The PDK used here is ASAP7 with modified .lib files: the timing, capacitance and power values were changed, while the .lef, .gds and wire RC files are unchanged. All results below are for the modified .lib, and differ from what the original PDK gives.

`config.mk`:
```
export PLATFORM = asap7
export DESIGN_NAME = popcount15
export DESIGN_NICKNAME = d
export VERILOG_FILES = /design/src/rtl/prbs15_pkg.sv /design/src/rtl/prbs15_checker_popcount15.sv
export SDC_FILE = /design/constraint.sdc
export NUM_CORES = 1
export LEC_CHECK = 0
export BC_NLDM_LIB_FILES = /design/modified/asap7sc7p5t_AO_RVT_FF_nldm_211120.lib /design/modified/asap7sc7p5t_INVBUF_RVT_FF_nldm_220122.lib /design/modified/asap7sc7p5t_OA_RVT_FF_nldm_211120.lib /design/modified/asap7sc7p5t_SIMPLE_RVT_FF_nldm_211120.lib /design/modified/asap7sc7p5t_SEQ_RVT_FF_nldm_220123.lib
export CAP_MARGIN = 20
export CORE_AREA = 1 1 5.1 5.3
export CORNER = BC
export DETAILED_ROUTE_END_ITERATION = 10
export DIE_AREA = 0 0 6.1 6.3
export DONT_BUFFER_PORTS = 1
export PLACE_DENSITY = 0.36
export SYNTH_ARGS = -nofsm -noshare
export SYNTH_HDL_FRONTEND = slang
export SYNTH_SLANG_ARGS = --single-unit
```
`constraint.sdc`:
```
# times in ps, capacitances in fF
create_clock -name vclk -period 685
set_input_delay 137 -clock vclk [all_inputs]
set_output_delay 137 -clock vclk [all_outputs]
set_load 3 [all_outputs]
```
`src/rtl/prbs15_pkg.sv`:
```
// Shared widths, FSM state type and helpers for the PRBS15 checker.
package prbs15_pkg;

    localparam int PRBS15_W = 15;
    localparam int CNT_W    = 32;
    localparam int POP_W    = 4;

    typedef enum logic {
        ST_UNLOCKED = 1'b0,
        ST_LOCKED   = 1'b1
    } state_e;

    // x^15 + x^14 + 1, shifting towards the MSB
    function automatic logic [PRBS15_W-1:0] prbs15_next(
        input logic [PRBS15_W-1:0] s
    );
        return {s[PRBS15_W-2:0], s[14] ^ s[13]};
    endfunction

    function automatic logic [CNT_W-1:0] cnt_sat_add(
        input logic [CNT_W-1:0] a,
        input logic [CNT_W-1:0] b
    );
        logic [CNT_W:0] sum;
        sum = {1'b0, a} + {1'b0, b};
        return sum[CNT_W] ? {CNT_W{1'b1}} : sum[CNT_W-1:0];
    endfunction

endpackage

```
`src/rtl/prbs15_checker_popcount15.sv`:
```
// Combinational ones count of a 15-bit word.
module popcount15
    import prbs15_pkg::*;
(
    input  logic [PRBS15_W-1:0] data_i,
    output logic [POP_W-1:0]    count_o
);

    always_comb begin
        count_o = '0;
        for (int i = 0; i < PRBS15_W; i++) begin
            count_o = count_o + {{(POP_W-1){1'b0}}, data_i[i]};
        end
    end

endmodule

```
`asap7_excerpts/config.mk`:
```
# Excerpt of asap7/config.mk
# A value set with ?= is a default, which the design's own settings replace.
export DONT_USE_CELLS          = *x1p*_ASAP7* *xp*_ASAP7*
export DONT_USE_CELLS          += SDF* ICG*
export PLACE_DENSITY ?= 0.60
export MIN_ROUTING_LAYER       ?= M2
export MIN_CLK_ROUTING_LAYER   ?= M4
export MAX_ROUTING_LAYER       ?= M7
```
`asap7_excerpts/tech.lef`:
```
# Excerpt of asap7/lef/asap7_tech_1x_201209.lef
LAYER M2
  TYPE ROUTING ;
  DIRECTION HORIZONTAL ;
  WIDTH 0.018 ;
  PITCH 0.045 0.036 ;
END M2
LAYER M3
  TYPE ROUTING ;
  DIRECTION VERTICAL ;
  PITCH 0.036 ;
  WIDTH 0.018 ;
END M3
LAYER M4
  TYPE ROUTING ;
  DIRECTION HORIZONTAL ;
  PITCH 0.048 ;
  WIDTH 0.024 ;
END M4
LAYER M5
  TYPE ROUTING ;
  DIRECTION VERTICAL ;
  PITCH 0.048 ;
  WIDTH 0.024 ;
END M5
LAYER M6
  TYPE ROUTING ;
  DIRECTION HORIZONTAL ;
  PITCH 0.064 ;
  WIDTH 0.032 ;
END M6
LAYER M7
  TYPE ROUTING ;
  DIRECTION VERTICAL ;
  PITCH 0.064 ;
  WIDTH 0.032 ;
  TYPE ROUTING ;
  DIRECTION VERTICAL ;
END M7
# Excerpt of asap7/lef/asap7sc7p5t_28_R_1x_220121a.lef
SITE asap7sc7p5t
  CLASS CORE ;
  SIZE 0.054 BY 0.270 ;
END asap7sc7p5t
```
`asap7_excerpts/setRC.tcl`:
```
# Excerpt of asap7/setRC.tcl
# kohm/um and fF/um, for estimates until the routed wires are extracted.
set_layer_rc -layer M2 -resistance 4.62311E-02 -capacitance 1.84542E-01
set_layer_rc -layer M3 -resistance 3.63251E-02 -capacitance 1.53955E-01
set_layer_rc -layer M4 -resistance 2.03083E-02 -capacitance 1.89434E-01
set_layer_rc -layer M5 -resistance 1.93005E-02 -capacitance 1.71593E-01
set_layer_rc -layer M6 -resistance 1.18619E-02 -capacitance 1.76146E-01
set_layer_rc -layer M7 -resistance 1.25311E-02 -capacitance 1.47030E-01
set_wire_rc -signal -resistance 3.23151E-02 -capacitance 1.73323E-01
set_wire_rc -clock -resistance 5.13971E-02 -capacitance 1.44549E-01
```
`asap7_excerpts/modified/cells.lib`:
```
/* Modified .lib (not the original ASAP7 values) */
/* An excerpt, not the whole library; the values are the modified ones that the flow read. Cells:
   for some kinds of gate, the type with the most total area after synthesis of run 1. It also
   covers part of the worst setup path after layout of run 1. Delay tables are given for some arcs
   of that path, cut to the rows and columns near its slews and loads. Of an arc's conditions, only
   those that set its delay on the path are kept. Further tables are examples, with their first few
   index points only. All files have the units and conditions of the first. Everything else is left
   out. */
/* /design/modified/asap7sc7p5t_INVBUF_RVT_FF_nldm_220122.lib (modified) */
library (asap7sc7p5t_INVBUF_RVT_FF_nldm_211120) {
  delay_model : table_lookup;
  capacitive_load_unit (1,ff);
  leakage_power_unit : "1pW";
  time_unit : "1ps";
  voltage_unit : "1V";
  input_threshold_pct_fall : 50;
  input_threshold_pct_rise : 50;
  nom_voltage : 0.77;
  output_threshold_pct_fall : 50;
  output_threshold_pct_rise : 50;
  slew_lower_threshold_pct_fall : 10;
  slew_lower_threshold_pct_rise : 10;
  slew_upper_threshold_pct_fall : 90;
  slew_upper_threshold_pct_rise : 90;
  lu_table_template (delay_template_7x7_x1) {
    variable_1 : input_net_transition;
    variable_2 : total_output_net_capacitance;
  }
  power_lut_template (power_template_7x7_x1) {
    variable_1 : input_transition_time;
    variable_2 : total_output_net_capacitance;
  }
  cell (INVx1_ASAP7_75t_R) {
    area : 0.04374;
    leakage_power () {
      value : 19.5697;
    }
    pin (Y) {
      direction : output;
      function : "!A";
      timing () {
        related_pin : "A";
        timing_sense : negative_unate;
        timing_type : combinational;
        cell_rise (delay_template_7x7_x1) {
          index_1 ("10, 20, 40");
          index_2 ("1.44, 2.88");
          values ( \
            "10.0005, 14.3505", \
            "13.1722, 18.3247", \
            "17.5403, 24.4424" \
          );
        }
        cell_fall (delay_template_7x7_x1) {
          index_1 ("5, 10, 20, 40, 80");
          index_2 ("1.44, 2.88, 5.76");
          values ( \
            "7.27182, 11.0915, 18.6951", \
            "9.04785, 12.9615, 20.491", \
            "11.5826, 16.3691, 24.2241", \
            "14.839, 21.3115, 31.0649", \
            "18.8385, 27.3839, 40.6147" \
          );
        }
      }
      internal_power () {
        related_pin : "A";
        rise_power (power_template_7x7_x1) {
          index_1 ("5, 10, 20");
          index_2 ("0.72, 1.44");
          values ( \
            "0.110841, 0.114156", \
            "0.106721, 0.108716", \
            "0.10816, 0.10894" \
          );
        }
      }
    }
    pin (A) {
      direction : input;
      capacitance : 0.758925;
    }
  }
}
/* /design/modified/asap7sc7p5t_SIMPLE_RVT_FF_nldm_211120.lib (modified) */
library (asap7sc7p5t_SIMPLE_RVT_FF_nldm_250407) {
  lu_table_template (delay_template_7x7) {
    variable_1 : input_net_transition;
    variable_2 : total_output_net_capacitance;
  }
  power_lut_template (power_template_7x7) {
    variable_1 : input_transition_time;
    variable_2 : total_output_net_capacitance;
  }
  cell (FAx1_ASAP7_75t_R) {
    area : 0.20412;
    cell_leakage_power : 109.073;
    leakage_power () {
      value : 109.073;
    }
    pin (CON) {
      direction : output;
      function : "(!A * !B) + (!A * !CI) + (!B * !CI)";
      timing () {
        related_pin : "A";
        timing_sense : negative_unate;
        timing_type : combinational;
        when : "(B * !CI)";
        cell_rise (delay_template_7x7) {
          index_1 ("20, 40");
          index_2 ("1.44, 2.88");
          values ( \
            "21.2368, 28.6042", \
            "25.4734, 33.2921" \
          );
        }
      }
      timing () {
        related_pin : "B";
        timing_sense : negative_unate;
        timing_type : combinational;
        when : "(!A * CI)";
        cell_rise (delay_template_7x7) {
          index_1 ("10, 20");
          index_2 ("0.72, 1.44, 2.88");
          values ( \
            "15.9885, 19.8032, 27.1883", \
            "18.8796, 22.6936, 30.1319" \
          );
        }
      }
      internal_power () {
        related_pin : "CI";
        rise_power (power_template_7x7) {
          index_1 ("5, 10, 20");
          index_2 ("0.72, 1.44");
          values ( \
            "0.541244, 0.544972", \
            "0.533279, 0.539124", \
            "0.520746, 0.529272" \
          );
        }
      }
    }
    pin (SN) {
      direction : output;
      function : "(A * B * !CI) + (A * !B * CI) + (!A * B * CI) + (!A * !B * !CI)";
      timing () {
        related_pin : "CON";
        timing_sense : negative_unate;
        timing_type : combinational_fall;
        when : "(A * B * !CI)";
        cell_fall (delay_template_7x7) {
          index_1 ("20, 40, 80");
          index_2 ("0.72, 1.44");
          values ( \
            "10.7749, 13.6988", \
            "13.5519, 17.4776", \
            "16.8738, 22.0828" \
          );
        }
      }
    }
    pin (A) {
      direction : input;
      capacitance : 1.96155;
    }
    pin (B) {
      direction : input;
      capacitance : 2.1523;
    }
    pin (CI) {
      direction : input;
      capacitance : 1.58524;
    }
  }
  cell (XNOR2x1_ASAP7_75t_R) {
    area : 0.17496;
    cell_leakage_power : 162.213;
    leakage_power () {
      value : 162.213;
    }
    pin (Y) {
      direction : output;
      function : "(A * B) + (!A * !B)";
      timing () {
        related_pin : "B";
        timing_sense : positive_unate;
        timing_type : combinational;
        when : "A";
        cell_rise (delay_template_7x7) {
          index_1 ("10, 20, 40, 80");
          index_2 ("1.44, 2.88, 5.76");
          values ( \
            "22.0296, 25.2751, 30.9364", \
            "24.3228, 27.5939, 33.2674", \
            "27.7258, 31.0654, 36.863", \
            "32.6415, 36.092, 41.9636" \
          );
        }
      }
      internal_power () {
        related_pin : "B";
        rise_power (power_template_7x7) {
          index_1 ("5, 10, 20");
          index_2 ("0.72, 1.44");
          values ( \
            "0.57454, 0.576981", \
            "0.567405, 0.570806", \
            "0.565428, 0.567266" \
          );
        }
      }
    }
    pin (A) {
      direction : input;
      capacitance : 1.46266;
    }
    pin (B) {
      direction : input;
      capacitance : 1.47834;
    }
  }
}
```
(results with the modified .lib)
Word-level counts from Yosys, hierarchy flattened
Cells that the tools add are included.

Bits in registers: 0. Bits in latches: 0. Bits in writable memories: 0. Memory bits (read-only): 0. Bits of input ports: 15. Output and inout bits: 4. Logic and storage cells: 14. Memories: 0.

$add $sub $neg: 14. Multipliers: 0. Div/mod/pow operators: 0. $lt $le $gt $ge: 0. Equality and inequality tests: 0. Shift-type cells: 0. Mux-type cells: 0. Bitwise operators: 0. Reduce and logical (&&, ||, !) cells: 0.

Operators with widths (number): $add A4 B1 Y4 (11); $add A3 B1 Y4 (1); $add A2 B1 Y3 (1); $add A1 B1 Y2 (1).

Depth between registers and ports, before layout
Gate-level depths: netlist of run 1.

Word-level depth: 14. Depth in mapped cells: 14. Depth with buffers taken out: 14.

Worst setup path before layout of run 1
OpenSTA, ideal clock, no wires.

Kind: input port to output port. From: input data_i[7]. To: output count_o[2]. Arrival: 457.9 ps. Data required time: 548.0 ps. Slack: 90.1 ps. Stages: 14. Path buffers: 0. Cells stage by stage: INVx1 -> FAx1 -> INVx1 -> FAx1 -> INVx1 -> FAx1 -> INVx1 -> FAx1 -> INVx1 -> FAx1 -> INVx1 -> FAx1 -> XNOR2x1 -> XNOR2x1.

Longest elaborated chain between the ends: 8.

RTL lines: start: declaration (line prbs15_checker_popcount15.sv:5) `input logic [PRBS15_W-1:0] data_i,`; $add A4 B1 Y4 (8 in series) (line prbs15_checker_popcount15.sv:12) `count_o = count_o + {{(POP_W-1){1'b0}}, data_i[i]};`; end: declaration (line prbs15_checker_popcount15.sv:6) `output logic [POP_W-1:0] count_o`.

No other way between the ends.

Worst setup path after layout of run 1
Same ends and word-level chain as after synthesis.

Use of the excerpt's cells after synthesis of run 1
Instances and area: FAx1 (number 10, area 2.041 µm²); INVx1 (number 24, area 1.050 µm²); XNOR2x1 (number 2, area 0.350 µm²); other types (1) (number 2, area 0.262 µm²); all cells (number 38, area 3.703 µm²).

Slew, load and delay along the final worst setup path of run 1
Extracted parasitics: loads include the wires, and delays are computed at the effective capacitance, not at the whole load.

Kind: input port to output port. Input arrival: 137.0 ps.

Arc by arc: INVx1 (timing arc A -> Y, edges rise -> fall, wire delay to the input 0.1 ps, input transition 0.2 ps, fanout 1, load 2.23 fF, arc delay 7.5 ps, output arrival 144.6 ps); FAx1 (timing arc B -> CON, edges fall -> rise, wire delay to the input 0.1 ps, input transition 14.0 ps, fanout 1, load 2.04 fF, arc delay 24.0 ps, output arrival 168.7 ps); FAx1 (timing arc CON -> SN, edges rise -> fall, wire delay to the input 0.0 ps, input transition 37.1 ps, fanout 1, load 0.82 fF, arc delay 13.7 ps, output arrival 182.4 ps); INVx1 (timing arc A -> Y, edges fall -> rise, wire delay to the input 0.1 ps, input transition 20.7 ps, fanout 1, load 2.28 fF, arc delay 16.3 ps, output arrival 198.7 ps); FAx1 (timing arc B -> CON, edges rise -> fall, wire delay to the input 0.3 ps, input transition 21.4 ps, fanout 1, load 1.66 fF, arc delay 20.4 ps, output arrival 219.4 ps); FAx1 (timing arc CON -> SN, edges fall -> rise, wire delay to the input 0.0 ps, input transition 30.5 ps, fanout 1, load 0.82 fF, arc delay 15.0 ps, output arrival 234.4 ps); INVx1 (timing arc A -> Y, edges rise -> fall, wire delay to the input 0.0 ps, input transition 29.8 ps, fanout 1, load 1.66 fF, arc delay 14.0 ps, output arrival 248.4 ps); FAx1 (timing arc CI -> CON, edges fall -> rise, wire delay to the input 0.1 ps, input transition 17.5 ps, fanout 1, load 2.19 fF, arc delay 24.6 ps, output arrival 273.1 ps); FAx1 (timing arc CON -> SN, edges rise -> fall, wire delay to the input 0.0 ps, input transition 39.4 ps, fanout 1, load 0.84 fF, arc delay 14.1 ps, output arrival 287.2 ps); INVx1 (timing arc A -> Y, edges fall -> rise, wire delay to the input 0.0 ps, input transition 21.0 ps, fanout 1, load 1.64 fF, arc delay 14.1 ps, output arrival 301.3 ps); FAx1 (timing arc CI -> CON, edges rise -> fall, wire delay to the input 0.1 ps, input transition 17.4 ps, fanout 2, load 1.53 fF, arc delay 17.7 ps, output arrival 319.1 ps); FAx1 (timing arc CON -> SN, edges fall -> rise, wire delay to the input 0.0 ps, input transition 24.5 ps, fanout 1, load 0.83 fF, arc delay 13.9 ps, output arrival 333.1 ps); INVx1 (timing arc A -> Y, edges rise -> fall, wire delay to the input 0.1 ps, input transition 26.3 ps, fanout 1, load 1.62 fF, arc delay 13.2 ps, output arrival 346.4 ps); FAx1 (timing arc CI -> CON, edges fall -> rise, wire delay to the input 0.1 ps, input transition 16.4 ps, fanout 2, load 2.08 fF, arc delay 23.6 ps, output arrival 370.1 ps); INVx1 (timing arc A -> Y, edges rise -> fall, wire delay to the input 0.1 ps, input transition 38.1 ps, fanout 1, load 2.02 fF, arc delay 17.0 ps, output arrival 387.2 ps); FAx1 (timing arc A -> CON, edges fall -> rise, wire delay to the input 0.1 ps, input transition 21.8 ps, fanout 1, load 1.53 fF, arc delay 22.1 ps, output arrival 409.4 ps); XNOR2x1 (timing arc B -> Y, edges rise -> rise, wire delay to the input 0.1 ps, input transition 40.9 ps, fanout 1, load 1.58 fF, arc delay 28.1 ps, output arrival 437.6 ps); XNOR2x1 (timing arc B -> Y, edges rise -> rise, wire delay to the input 0.1 ps, input transition 29.9 ps, fanout 1, load 3.17 fF, arc delay 29.7 ps, output arrival 467.5 ps).

Arrival: 467.8 ps. Data required time: 548.0 ps. Slack: 80.2 ps.

(results with the modified .lib)
==> flow_summary.ini, run 1 <==
[run_status]
status = complete, no violations

[layout]
seqCellArea_um2 = 0
seq_cell_count = 0
antenna_cells = 0
finalCoreUtilization_pct = 27.9
fin_nets = 65
design_area_um2 = 4.58
drive_gt1_share_pct = 5.26
fillers = 96
nClkBuffers = 0
area_growth_pct = 23.6

[routing]
routedWlPerCell_um = 0.838
viasPerCell = 3.04
postRouteAntennaNets = 0
first_pass_iters = 2
drt_iter0_markers = 8
drcViolationCount = 0
dr_total_vias = 207
routed_wl_um = 57

[worst_setup_path]
critPathTopFamily = adder cells
required_ps = 548
slowest_delay_ps = 39
worstSetupPathType = in2out
cp_cell_sequence = INVx1, FAx1, INVx1, FAx1, INVx1, FAx1, INVx1, FAx1, INVx1, FAx1, INVx1, FAx1, XNOR2x1, XNOR2x1
critPathLaunchType = input port
crit_fanout = 2
worst-path-buf-inv = 6
critPathCaptureType = primary output
critPathSlowestCell = FAx1
cp_data_arrival_time_ps = 468

[global_routing]
grt_pass1_wl_um = 98
grt_use_total_pct = 1.95
gr-total-overflow = 0
grt_max_degree = 3
first_global_vias = 291

[placed_design]
place.gp.congestion = 0.490
port_buffers = 0
dpl.hpwl_um = 64.9
placed_area_um2 = 4.58

[sta]
fmax_ghz = 1.65
rsz0062_at_grt = false
drv_slew = 0
hold_violations = 0
setup_tns_ps = 0
relSlewSlack_pct = 77.6
finalSetupViolations = 0
worstMarginPinSlew_ps = 71.6
fin_crit_ps = 605
fin_crit_sh_pct = 88.3
timing.hold.ws_ps = 303

[min_path]
hold_path_end = count_o[0]
hp-class = in2out
worstHoldStart = data_i[2]
min_path_cells = 2

[power]
ir_drop_mv = 1.27
power_mw = 0.0418
pwr_density_cell_nw_per_um2 = 9130
p_leak_nw = 1.85

[clock_network]
cts_resized = 0
hold_buffers = 0
cts_setup_buffers = 0

[logic_synthesis]
yosysTopAreaCellShare_pct = 55.1
synth_cell_types = 4
synth_comb_area_leader = adder cells
synth_most_common_cell = INVx1
syn_nets = 63
synth_area_leader_cell = FAx1
synthSimpleGateAreaFrac_pct = 0
synth_seq_area_share_pct = 0
syn-mean-instance-area_um2 = 0.0974
yosys_warnings = 1
yosys-top-cells-area = FAx1 55%, INVx1 28%, XNOR2x1 9.4%
synth-compound-area-share_pct = 0
syn_inst = 38
synthXorXnorAreaFrac_pct = 9.45
synth_common_cells = 24 x INVx1, 10 x FAx1, 2 x MAJx2, 2 x XNOR2x1
netlist_area_um2 = 3.70
synth_fa_ha_area_share_pct = 62.2

[floorplanning]
core-area_um2 = 16.4
die_h_um = 6.30
dieArea_um2 = 38.4
die_w_um = 6.10
initial_core_util_pct = 22.6
num_rows = 15
io_pins = 19

[flow_run]
cap_violations = 0
[worst max-delay path by stage]
stage          startpoint    endpoint  slack (ps)  cells after the start
3_3_place_gp    data_i[7]  count_o[2]          74                     14
6_report        data_i[7]  count_o[2]          80                     14
3_5_place_dp    data_i[7]  count_o[2]          75                     14
2_1_floorplan   data_i[7]  count_o[2]          90                     14
5_1_grt         data_i[7]  count_o[2]          59                     14
4_1_cts         data_i[7]  count_o[2]          75                     14
[layer usage]
| metal | routed length [µm] | vias to the layer above | GRT usage, % |
|---|---|---|---|
| M7 | 0 | - | 0 |
| M2 | 14 | 113 | 3.51 |
| M1 | - | 68 | - |
| M4 | 12 | 7 | 1.72 |
| M6 | 0 | 0 | 0 |
| M3 | 23 | 19 | 3.42 |
| M5 | 6 | 0 | 1.09 |
[final cells by class]
| cell class | count | area [µm²] | share of cell area (%) |
|---|---|---|---|
| Inverter | 24 | 1.05 | 22.9 |
| Tap cell | 30 | 0.875 | 19.1 |
| Multi-Input combinational cell | 14 | 2.65 | 58.0 |
[layout by cell type, fill, tap and decap left out]
cell / n
FAx1: 10
INVx1: 24
XNOR2x1: 2
MAJx2: 2
[kinds of logic after synthesis]
kind of cell / after synthesis
xor+xnor: 2
fa+ha+maj: 12
buf+inv: 24
[per-stage QoR]
stage          instances  worst slack [ps]
2_1_floorplan         38              90.1
3_5_place_dp          68              75.1
5_1_grt               68              58.9
3_3_place_gp          68              73.6
6_report              68              80.2
4_1_cts               68              75.2
[where the power goes]
group / switching, mW / internal (mW)
Combinational: 0.0269 / 0.0149
Clock: 0 / 0
Sequential: 0 / 0
Note: power is estimated with default switching activity, not from simulation.
==> run 2: changes to the inputs <==
- ABC_AREA: unset -> 1
- PLACE_DENSITY: 0.36 -> unset
(results with the modified .lib)
==> flow_summary.ini, run 2 <==
[routing]
dr_total_vias = 259
m2Wirelength_um = 21
drcViolationCount = 0
routed_wl_um = 63
first_pass_iters = 2
viasPerCell = 3.45
wl_m3_um = 26
drt_iter0_markers = 12
route.m4.wl_um = 12
postRouteAntennaNets = 0
routedWlPerCell_um = 0.840

[layout]
multi_input_area_um2 = 3.18
final_common_cell = INVx1
nClkBuffers = 0
fillers = 93
antenna_cells = 0
area_growth_pct = 20.6
drive_gt1_share_pct = 11.1
fin_nets = 72
seqCellArea_um2 = 0
finalCoreUtilization_pct = 31.2
seq_cell_count = 0
mostFrequentLayoutCells = 23 x INVx1, 10 x FAx1, 3 x AND2x2, 3 x NOR2x1, 3 x OAI21x1

[worst_setup_path]
required_ps = 548
critPathLaunchType = input port
worstSetupPathType = in2out
cp_data_arrival_time_ps = 462
critPathCaptureType = primary output
crit_fanout = 3

[power]
pwr_density_cell_nw_per_um2 = 8960
ir_drop_mv = 2.03
p_leak_nw = 1.99

[logic_synthesis]
synth_area_leader_cell = FAx1
synth_common_cells = 23 x INVx1, 10 x FAx1, 3 x AND2x2, 3 x NOR2x1, 3 x OAI21x1
netlist_area_um2 = 4.24
yosys-top-cells-area = FAx1 48%, INVx1 24%, OAI21x1 8.2%
syn-mean-instance-area_um2 = 0.0943
yosys_warnings = 1
yosysTopAreaCellShare_pct = 48.1
syn_inst = 45
synth_cell_types = 8
syn_nets = 70
synth_most_common_cell = INVx1
synth_seq_area_share_pct = 0

[run_status]
status = complete, no violations

[global_routing]
gr-total-overflow = 0
grt_pass1_wl_um = 124
grt_max_degree = 5
first_global_vias = 326
grt_use_total_pct = 2.37

[clock_network]
cts_resized = 0
hold_buffers = 0
cts_setup_buffers = 0

[floorplanning]
die_h_um = 6.30
dieArea_um2 = 38.4
die_w_um = 6.10
initial_core_util_pct = 25.9
io_pins = 19
core-area_um2 = 16.4
num_rows = 15

[sta]
fmax_ghz = 1.67
fin_crit_sh_pct = 87.4
drv_slew = 0
setup_tns_ps = 0
hold_violations = 0
fin_crit_ps = 599
rsz0062_at_grt = false
worstMarginPinSlew_ps = 73.3
relSlewSlack_pct = 77.1
finalSetupViolations = 0

[min_path]
hold_path_end = count_o[0]
min_path_cells = 2
hp-class = in2out
worstHoldStart = data_i[2]

[flow_run]
cap_violations = 0

[placed_design]
dpl.hpwl_um = 71.9
port_buffers = 0
place.gp.congestion = 0.526
run 2: layout make-up:
type / count / area share, %
inverters: 24 / 20.8
multi-input cells: 21 / 62.1
well taps: 30 / 17.1
run 2: cells by family (layout without fill, tap and decap cells):
| family | count (synthesis) | in the layout | synth area share, % |
|---|---|---|---|
| buf+inv | 24 | 24 | 25.1 |
| fa+ha+maj | 10 | 10 | 48.1 |
| simple gates | 7 | 7 | 15.8 |
| compound gates | 4 | 4 | 11.0 |
run 2: how the worst max path moves through the flow:
stage / end / cells past startpoint / start
5_1_grt: count_o[2] / 15 / data_i[7]
6_report: count_o[2] / 15 / data_i[7]
2_1_floorplan: count_o[2] / 15 / data_i[7]
4_1_cts: count_o[2] / 15 / data_i[7]
3_3_place_gp: count_o[2] / 15 / data_i[7]
3_5_place_dp: count_o[2] / 15 / data_i[7]
run 2: layer usage:
layer | part of all wire (%) | global-route usage (%)
M4 | 19 | 1.83
M5 | 6.3 | 0.653
M3 | 41 | 4.23
M2 | 33 | 5.04
M7 | 0 | 0
M6 | 0 | 0
run 2: where the power goes:
group	total (mW)	internal (mW)	leakage [nW]	switching [mW]
Clock	0	0	0	0
Sequential	0	0	0	0
Combinational	0.0459	0.0147	1.99	0.0311
Total	0.0459	0.0147	1.99	0.0311
run 2: worst max-delay path, cell delays in order:
cell and delay [ps]:
INVx1 8, FAx1 35, INVx1 16, FAx1 38, INVx1 15, FAx1 36
INVx1 13, FAx1 41, INVx1 14, FAx1 20, INVx1 18, FAx1 21
INVx1 17, OAI21x1 15, NAND2x2 17
run 2: through the flow:
step	power, mW	setup slack, ps	instances	hold slack, ps	instance area (µm²)
floorplan	0.0439	97.6	45	301	4.24
global placement	0.0463	84.1	75	303	5.12
detailed placement	0.0470	80.0	75	304	5.12
CTS	0.0470	79.9	75	304	5.12
global route	0.0491	62.4	75	305	5.12
finish	0.0459	86.0	75	303	5.12
